**src/rtl/conv3x3_ctrl.sv**
```systemverilog
// conv3x3_ctrl: raster-scan 3x3 window sequencer feeding the adder9x averager.
// Optional feature: define CONV3X3_CTRL_ABORT_EN to add the abort input.
module conv3x3_ctrl #(
  parameter int unsigned N = 8,
  parameter int unsigned W = 16,
  parameter int unsigned H = 16
) (
  input  logic         clk,
  input  logic         rst,
  input  logic         start,
  input  logic         in_valid,
  output logic         in_ready,
  input  logic [N-1:0] in_data,
  output logic [N-1:0] op1,
  output logic [N-1:0] op2,
  output logic [N-1:0] op3,
  output logic [N-1:0] op4,
  output logic [N-1:0] op5,
  output logic [N-1:0] op6,
  output logic [N-1:0] op7,
  output logic [N-1:0] op8,
  output logic [N-1:0] op9,
  output logic         win_valid,
  output logic         win_last,
  output logic         res_valid,
  output logic         busy,
  output logic         done
`ifdef CONV3X3_CTRL_ABORT_EN
  ,
  input  logic         abort
`endif
);

  localparam int unsigned CW = (W > 1) ? $clog2(W) : 1;
  localparam int unsigned RW = (H > 1) ? $clog2(H) : 1;
  localparam logic [CW-1:0] COL_LAST = CW'(W - 1);
  localparam logic [RW-1:0] ROW_LAST = RW'(H - 1);
  localparam logic [CW-1:0] COL_TWO  = CW'(2);
  localparam logic [RW-1:0] ROW_TWO  = RW'(2);

  typedef enum logic [1:0] {
    IDLE  = 2'd0,
    RUN   = 2'd1,
    DRAIN = 2'd2
  } state_t;

  state_t        state;
  logic [CW-1:0] col;
  logic [RW-1:0] row;
  logic          drain_cnt;
  logic          rv_d1;

  // Line buffers: line0 holds row r-2, line1 holds row r-1 at the current column.
  logic [N-1:0] line0 [W];
  logic [N-1:0] line1 [W];

  // Previous two window columns (index 0 is the older, leftmost one).
  logic [N-1:0] pt [2];
  logic [N-1:0] pm [2];
  logic [N-1:0] pb [2];

  logic [N-1:0] top_c;
  logic [N-1:0] mid_c;
  logic         kill;
  logic         accept;
  logic         emit;
  logic         last_pix;

  assign top_c = line0[col];
  assign mid_c = line1[col];

`ifdef CONV3X3_CTRL_ABORT_EN
  assign kill = abort && (state != IDLE);
`else
  assign kill = 1'b0;
`endif

  assign accept   = in_valid && (state == RUN) && !kill;
  assign emit     = accept && (row >= ROW_TWO) && (col >= COL_TWO);
  assign last_pix = (col == COL_LAST) && (row == ROW_LAST);

  // Pixel datapath: line buffer update and column shift, no reset needed.
  always_ff @(posedge clk) begin
    if (accept) begin
      line0[col] <= mid_c;
      line1[col] <= in_data;
      pt[0]      <= pt[1];
      pt[1]      <= top_c;
      pm[0]      <= pm[1];
      pm[1]      <= mid_c;
      pb[0]      <= pb[1];
      pb[1]      <= in_data;
    end
  end

  // Frame FSM, raster counters, window outputs and result-valid delay pipe.
  always_ff @(posedge clk) begin
    if (rst) begin
      state     <= IDLE;
      col       <= '0;
      row       <= '0;
      drain_cnt <= 1'b0;
      in_ready  <= 1'b0;
      busy      <= 1'b0;
      done      <= 1'b0;
      win_valid <= 1'b0;
      win_last  <= 1'b0;
      rv_d1     <= 1'b0;
      res_valid <= 1'b0;
      op1       <= '0;
      op2       <= '0;
      op3       <= '0;
      op4       <= '0;
      op5       <= '0;
      op6       <= '0;
      op7       <= '0;
      op8       <= '0;
      op9       <= '0;
    end else begin
      done      <= 1'b0;
      win_valid <= emit;
      win_last  <= emit && last_pix;
      rv_d1     <= win_valid;
      res_valid <= rv_d1;
      if (emit) begin
        op1 <= pt[0];
        op2 <= pt[1];
        op3 <= top_c;
        op4 <= pm[0];
        op5 <= pm[1];
        op6 <= mid_c;
        op7 <= pb[0];
        op8 <= pb[1];
        op9 <= in_data;
      end
      if (kill) begin
        state     <= IDLE;
        col       <= '0;
        row       <= '0;
        drain_cnt <= 1'b0;
        in_ready  <= 1'b0;
        busy      <= 1'b0;
        win_valid <= 1'b0;
        win_last  <= 1'b0;
        rv_d1     <= 1'b0;
        res_valid <= 1'b0;
      end else begin
        case (state)
          IDLE: begin
            if (start) begin
              state    <= RUN;
              col      <= '0;
              row      <= '0;
              in_ready <= 1'b1;
              busy     <= 1'b1;
            end
          end
          RUN: begin
            if (accept) begin
              if (last_pix) begin
                state     <= DRAIN;
                in_ready  <= 1'b0;
                drain_cnt <= 1'b0;
                col       <= '0;
                row       <= '0;
              end else if (col == COL_LAST) begin
                col <= '0;
                row <= row + RW'(1);
              end else begin
                col <= col + CW'(1);
              end
            end
          end
          DRAIN: begin
            if (drain_cnt) begin
              state     <= IDLE;
              busy      <= 1'b0;
              done      <= 1'b1;
              drain_cnt <= 1'b0;
            end else begin
              drain_cnt <= 1'b1;
            end
          end
          default: begin
            state    <= IDLE;
            in_ready <= 1'b0;
            busy     <= 1'b0;
          end
        endcase
      end
    end
  end

endmodule
```
**config.mk**
```make
export PLATFORM = asap7
export DESIGN_NAME = conv3x3_ctrl
export DESIGN_NICKNAME = d
export VERILOG_FILES = /design/src/rtl/conv3x3_ctrl.sv
export SDC_FILE = /design/constraint.sdc
export NUM_CORES = 1
export LEC_CHECK = 0
export ABC_AREA = 1
export BUFFER_PORTS_ARGS = -buffer_cell BUFx2_ASAP7_75t_R
export CORE_MARGIN = 3
export CORE_UTILIZATION = 65
export CORNER = BC
export DETAILED_ROUTE_END_ITERATION = 7
export GPL_TIMING_DRIVEN = 0
export PLACE_DENSITY = 0.89
export SETUP_SLACK_MARGIN = 50.0
export SKIP_CTS_REPAIR_TIMING = 1
export SLEW_MARGIN = 20
export SYNTH_ARGS = -nofsm -noshare
export SYNTH_HDL_FRONTEND = slang
export SYNTH_SLANG_ARGS = --single-unit
```
**constraint.sdc**
```tcl
# times in ps, capacitances in fF
create_clock -name clk -period 320 [get_ports clk]
set_input_delay 32 -clock clk [delete_from_list [all_inputs] [get_ports clk]]
set_output_delay 32 -clock clk [all_outputs]
set_load 5 [all_outputs]
```
==> results by group, run 1 <==
Timing
  • Setup Viol. Count Final: 0
  • Max Clock Freq: ~4200 MHz
  • Crit path time final: around 240 ps
  • Slew Limit Fails: 0
  • Slew headroom: 77.5%
  • Final Hold Fails: 0
  • Unrepaired setup endpoints after global routing: false
  • Setup TNS: 0 ps
  • Skew final: 7.61 ps
  • Worst-margin pin slew: 72.0 ps
  • Final Cycle Share: 74.2%
  • Final hold slack: roughly 6.9 ps

Synth
  • Netlist Area Pre-Place: 280 µm²
  • Top-count cell post-synth: DFFHQNx1
  • Synth Area per Inst: 0.129 µm²
  • Sequential element share of the synthesized area: approximately 41%
  • Compound-Gate Fraction of Synth Area: about 27%
  • Commonest cells in the netlist: DFFHQNx1, NOR2x1, INVx1
  • Simple-gate area share of the yosys netlist: 19.4%
  • Synth async-reset ratio: 0%
  • Primary FF master, synth: DFFHQNx1
  • Synthesized flop and latch total: about 400
  • Post-synth top area share: 41.4%
  • Post-synthesis xor/xnor area fraction: less than 1%
  • Synth top area cells: DFFHQNx1, NOR2x1, AOI21x1, OAI21x1, AO21x1
  • Cells after Synth: between 2,000 and 2,500
  • Adder-cell share of the synthesized area: 0%
  • Synthesis Warnings: 1
  • Largest family of logic cells by synthesized area: compound AO/OA/AOI/OAI gates
  • Synth area leader: DFFHQNx1
  • Syn Nets: 2,182
  • Distinct cells, synth: 31

Detailed routing
  • Drt total wl: 6380 µm
  • Vias: 18,900
  • Pre-antenna DRT Iters: 4
  • Routed Antenna Nets: 0
  • Via-to-Cell Ratio: around 7.6
  • Routed wire per std cell: 2.55 µm
  • DRT iter0 DRCs: 316
  • # DRC: 0

Pwr
  • Clock network power share: 31.7%
  • Switching Share: 29.0%
  • VDD IR max: between 7000 and 8000 µV
  • Leak: 200 nW
  • Logic gate share of total power: 21.4%
  • P_int: between 3 and 4 mW
  • Tot Pwr: between 5 and 6 mW
  • Sw Pwr: 1.46 mW
  • Seq pwr share: between 40 and 50%
  • Power Dens Cells: 16,600 nW/µm²

CTS
  • CTS tree: done
  • Clock sinks: approximately 400
  • Clock-pin slew on the worst setup and hold paths: 12 ps
  • Root Driver: BUFx4
  • Clock latency on the worst-skew pair: approximately 79 ps
  • TritonCTS Buffers: 45
  • Clock Path Buffers: 3
  • H-tree depth: 2

Cells and area
  • Share of cells above drive strength 1: 23.9%
  • Number of fillers in the final layout: 2,101
  • Design area: roughly 300 µm²
  • Antenna fix cells: 0
  • Final core occ: 71.5%
  • Layout area overhead: 8.45%
  • # nets final: 2,331

Worst setup path
  • Worst Setup Path Type: flip-flop to flip-flop
  • Crit-path slowest cell: DFFHQNx1
  • Slowest stage delay, CP: 39 ps
  • Crit. End Element: flip-flop
  • Worst Path Required: between 300 and 400 ps
  • Startpoint class of the critical path: flip-flop
  • Critical-path cell list: BUFx6f -> INVx5 -> BUFx3 -> AOI211x1 -> NOR2x1 -> NOR2x1 -> NOR2x2 -> BUFx12f -> AOI21x1
  • CP Data Arrival Time: ~300 ps
  • CP Max Fanout: 10
  • Most used cell, CP: NOR2x1

Floorplanning
  • Core area: 426 µm²
  • Die W: 26.8 µm
  • Initial Util: 65.9%
  • Die Ht: 26.8 µm
  • Row cnt: 76
  • IO Count: 90
  • Area of the die: 717 µm²

Global routing
  • M2 usage: about a quarter
  • First-pass GRT wire length: approximately 9400 µm
  • Vias in the first global route: approximately 17,000
  • M3 usage: between 20 and 25%
  • GRT Residual Overflow: 0
  • Largest net degree at the start of global routing: 13
  • M4 usage: 2.15%
  • GRT Util Overall: around a tenth
  • Global route hottest layer: M2

Placement
  • RePlAce Congestion: between 0.6 and 0.7
  • IO Port Bufs: 81
  • DP Area: 291 µm²
  • HPWL Detailed: 4680 µm

Job
  • Max cap viols: 0

Status
  • Status: complete, no violations

Worst hold path
  • Min-delay worst type: input pin to flip-flop
## flip-flops by register name, summed over array words and instances, names as in the netlist, 16 cells and up, named ones only
name,flops
line0,128
line1,128
pb,16
pm,16
pt,16
## critical path, delay by kind of cell, from the launching register on
family | cells | cell delay (ps)
buf+inv | 4 | 78
simple gates | 3 | 51
flops | 1 | 39
compound gates | 2 | 30
## worst paths after layout
kind              from           to  slack (ps)  depth (start not counted)
max          flip-flop  line0[8][2]          82                          9
min              start     state[0]           7                          6
max reg2reg  flip-flop  line0[8][2]          82                          9
min reg2reg      rv_d1    res_valid          35                          1
## power groups by stage
stage	clock network, mW	logic (mW)	registers [mW]
after global placement	0	1.05	2.42
after detailed placement	0	1.06	2.42
final	1.60	1.08	2.36
after floorplan	0	0.930	2.40
after global routing	1.66	1.12	2.37
after CTS	1.59	1.06	2.36
## cell usage in the layout, fill, tap and decap left out
cell | synthesis | layout
AOI21x1 | 238 | 238
BUFx5 | 2 | 2
NAND2x2 | 3 | 3
OR2x2 | 8 | 8
AO21x2 | 36 | 36
NOR2x2 | 13 | 13
BUFx6f | 43 | 43
BUFx8 | 0 | 40
DFFHQNx1 | 398 | 398
OR4x1 | 2 | 2
AND3x1 | 11 | 11
NOR2x1 | 392 | 392
OA211x2 | 1 | 1
INVx5 | 1 | 1
OAI21x1 | 180 | 180
BUFx12 | 0 | 7
BUFx24 | 0 | 1
INVx2 | 5 | 5
BUFx2 | 59 | 171
BUFx4f | 18 | 31
BUFx4 | 0 | 5
AOI211x1 | 32 | 32
BUFx3 | 39 | 39
INVx1 | 279 | 279
XNOR2x2 | 1 | 1
AO21x1 | 203 | 203
INVx3 | 1 | 1
AND2x2 | 129 | 129
NAND3x1 | 1 | 1
INVx4 | 1 | 1
NAND2x1 | 37 | 37
AND4x1 | 12 | 12
OR3x1 | 1 | 1
OA21x2 | 10 | 10
BUFx12f | 14 | 14
## metrics by stage
step,cells,setup slack (ps)
after detailed placement,2403,88.5
final,2500,82.4
after floorplan,2170,115
after CTS,2479,89.2
after global placement,2403,91.5
after global routing,2500,77.3
## kinds of logic after synthesis
kind of cell,count (synthesis)
XOR/XNOR,1
AND/OR/NAND/NOR,609
AO/OA/AOI/OAI,700
buffers and inverters,462
flip-flops,398
## metal layers
layer / wire length (µm) / up-vias
M7: 0 / -
M6: 5 / 0
M5: 165 / 5
M4: 741 / 185
M3: 3260 / 1260
M2: 2210 / 10300
M1: - / 7147
## area by class of cell
| class | count | area [µm²] | area share (%) |
|---|---|---|---|
| Buffer | 175 | 20.0 | 6.57 |
| Clock buffer | 76 | 11.8 | 3.89 |
| Inverter | 287 | 12.8 | 4.20 |
| Multi-Input combinational cell | 1310 | 132 | 43.3 |
| Sequential cell | 398 | 116 | 38.2 |
| Tap cell | 152 | 4.43 | 1.46 |
| Timing Repair Buffer | 102 | 7.44 | 2.45 |
No activity file was read; power rests on OpenSTA's default activity.
==> run 2, diff against run 1 <==
- CORE_UTILIZATION: 65 -> 62
- PLACE_DENSITY: 0.89 -> 0.86
- clock period: 320 -> 230 ps (I/O delays scaled with it)
==> run 2 against run 1 <==
Cell count increased by 5.5%. Clock-buffer cell count increased by 4. Setup slack lost 79 ps. Critical path depth is 1 higher. Die area is 3.7% higher. Sequential cell count is the same. First-iteration DRC count decreased by 5.7%. Wire length increased by 12%. Power rose by 47%. Sequential share of layout area is 3.6 points lower. Global-route usage hardly changed.
==> results by group, run 2 (synthesized netlist as in run 1, its figures left out) <==
Global routing
  • Largest net degree at the start of global routing: 13 (unchanged)
  • First-pass GRT wire length: 9670 µm (+3.0%)
  • Vias in the first global route: 17,400 (+2.1%)
  • GRT Util Overall: 10.3% (-0.050 points)
  • GRT Residual Overflow: 0 (unchanged)

Timing
  • Final Hold Fails: 0 (unchanged)
  • Worst-margin pin slew: 73.1 ps (+1.19 ps)
  • Final Cycle Share: 98.4% (+24 points)
  • Unrepaired setup endpoints after global routing: true
  • Setup Viol. Count Final: 0 (unchanged)
  • Slew headroom: 77.1% (-0.37 points)
  • Slew Limit Fails: 0 (unchanged)
  • Final hold slack: 3.76 ps (-3.18 ps)
  • Skew final: 5.65 ps (-1.97 ps)
  • Crit path time final: 226 ps (-11.2 ps)
  • Max Clock Freq: 4420 MHz (+5.0%)
  • Setup TNS: 0 ps (unchanged)

Job
  • Max cap viols: 0 (unchanged)

Worst setup path
  • Crit. End Element: flip-flop
  • CP Max Fanout: 11 (+1)
  • Slowest stage delay, CP: 38 ps (about the same)
  • Worst Setup Path Type: flip-flop to flip-flop
  • Worst Path Required: 297 ps (-87 ps)
  • CP Data Arrival Time: 293 ps (-8 ps)
  • Critical-path cell list: BUFx6f -> BUFx12f -> BUFx12f -> BUFx12f -> AND2x2 -> OAI21x1 -> NOR2x1 -> NOR2x1 -> NOR2x1 -> AOI21x1
  • CP top delay family: buffers and inverters
  • Crit-path slowest cell: DFFHQNx1
  • Startpoint class of the critical path: flip-flop
  • Buffers & Inverters on Critical Path: 4 (unchanged)

Cells and area
  • Layout area overhead: 19.7%
  • Design area: 335 µm² (+10%)
  • Final core occ: 76.0% (+4.6 points)
  • # nets final: 2,463 (+5.7%)
  • Commonest non-fill, non-tap cell in the layout: DFFHQNx1
  • Largest regs: line0: 128 flops, line1: 128 flops
  • Share of cells above drive strength 1: 34.1% (+10 points)
  • Most frequent cells in the layout: DFFHQNx1, INVx1, NOR2x1
  • Number of fillers in the final layout: 1,942 (-7.6%)
  • Antenna fix cells: 0 (unchanged)

Detailed routing
  • Routed wire per std cell: 2.72 µm (+6.6%)
  • # DRC: 0 (unchanged)
  • Via-to-Cell Ratio: 7.64 (+1.0%)
  • Pre-antenna DRT Iters: 4 (unchanged)
  • Drt total wl: 7180 µm (+12%)
  • Routed Antenna Nets: 0 (unchanged)
  • Vias: 20,200 (+6.6%)
  • DRT iter0 DRCs: 298 (-5.7%)

Placement
  • IO Port Bufs: 81 (unchanged)
  • DP Area: 304 µm² (+4.5%)
  • HPWL Detailed: 4820 µm (+3.1%)
  • RePlAce Congestion: 0.603 (+0.42%)

Floorplanning
  • Die W: 27.3 µm (+1.9%)
  • IO Count: 90 (unchanged)
  • Initial Util: 63.5% (-2.3 points)
  • Die Ht: 27.3 µm (+1.9%)
  • Core area: 441 µm² (+3.7%)
  • Area of the die: 743 µm² (+3.7%)
  • Row cnt: 77 (+1.3%)

CTS
  • TritonCTS Buffers: 45 (unchanged)
  • CTS tree: done
  • H-tree depth: 2 (unchanged)
  • Clock-pin slew on the worst setup and hold paths: 13 ps (about the same)
  • Root Driver: BUFx4
  • Clock sinks: 398 (unchanged)
  • Clock latency on the worst-skew pair: 78 ps (about the same)
  • Clock Path Buffers: 3 (unchanged)

Pwr
  • VDD IR max: 9530 µV (+31%)
  • Power Dens Cells: 22,100 nW/µm² (+33%)
  • Leak: 244 nW (+22%)

Status
  • Status: complete, no violations

Worst hold path
  • Min-delay worst type: input pin to flip-flop
## run 2: worst min-delay path: cells and delay by family
kind	cells	cell delay, ps
buffers and inverters	3	57
AOI/OAI and AO/OA	1	9
## run 2: metrics by stage
step | power (mW) | cells | setup WS, ps
2_1_floorplan | 4.75 | 2170 | 33.2
3_3_place_gp | 4.94 | 2405 | 2.21
3_5_place_dp | 4.96 | 2405 | 0.111
4_1_cts | 7.07 | 2485 | -0.526
5_1_grt | 7.55 | 2638 | -1.02
6_report | 7.41 | 2638 | 3.66
## run 2: cell type report
type,count,area [µm²],area share (%)
clock buffers,80,11.7,3.48
repair buffers,233,22.5,6.70
inverters,287,12.9,3.86
flip-flops and latches,398,116,34.6
multi-input cells,1311,141,41.9
plain buffers,175,27.1,8.08
well taps,154,4.49,1.34
## run 2: worst paths after layout
path	start	endpoint	slack, ps	cells past startpoint
hold reg to reg	rv_d1	res_valid	34	1
setup reg to reg	flip-flop	op3[7]	4	10
setup / recovery	flip-flop	op3[7]	4	10
hold / removal	rst	drain_cnt	4	4
## run 2: metal layers
metal / track usage (%) / wire [µm] / up-vias
M2: 23.4 / 2360 / 11100
M7: 0 / 0 / -
M6: 0 / 1 / 0
M3: 22.2 / 3680 / 1422
M1: - / - / 7416
M4: 2.01 / 911 / 214
M5: 1.99 / 223 / 4
## run 2: report_power, final
| part | total, mW | internal (mW) | leakage, nW | switching (mW) |
|---|---|---|---|---|
| Combinational | 1.90 | 0.876 | 175 | 1.02 |
| Clock | 2.20 | 1.24 | 9.75 | 0.959 |
| Sequential | 3.31 | 3.09 | 59.2 | 0.214 |
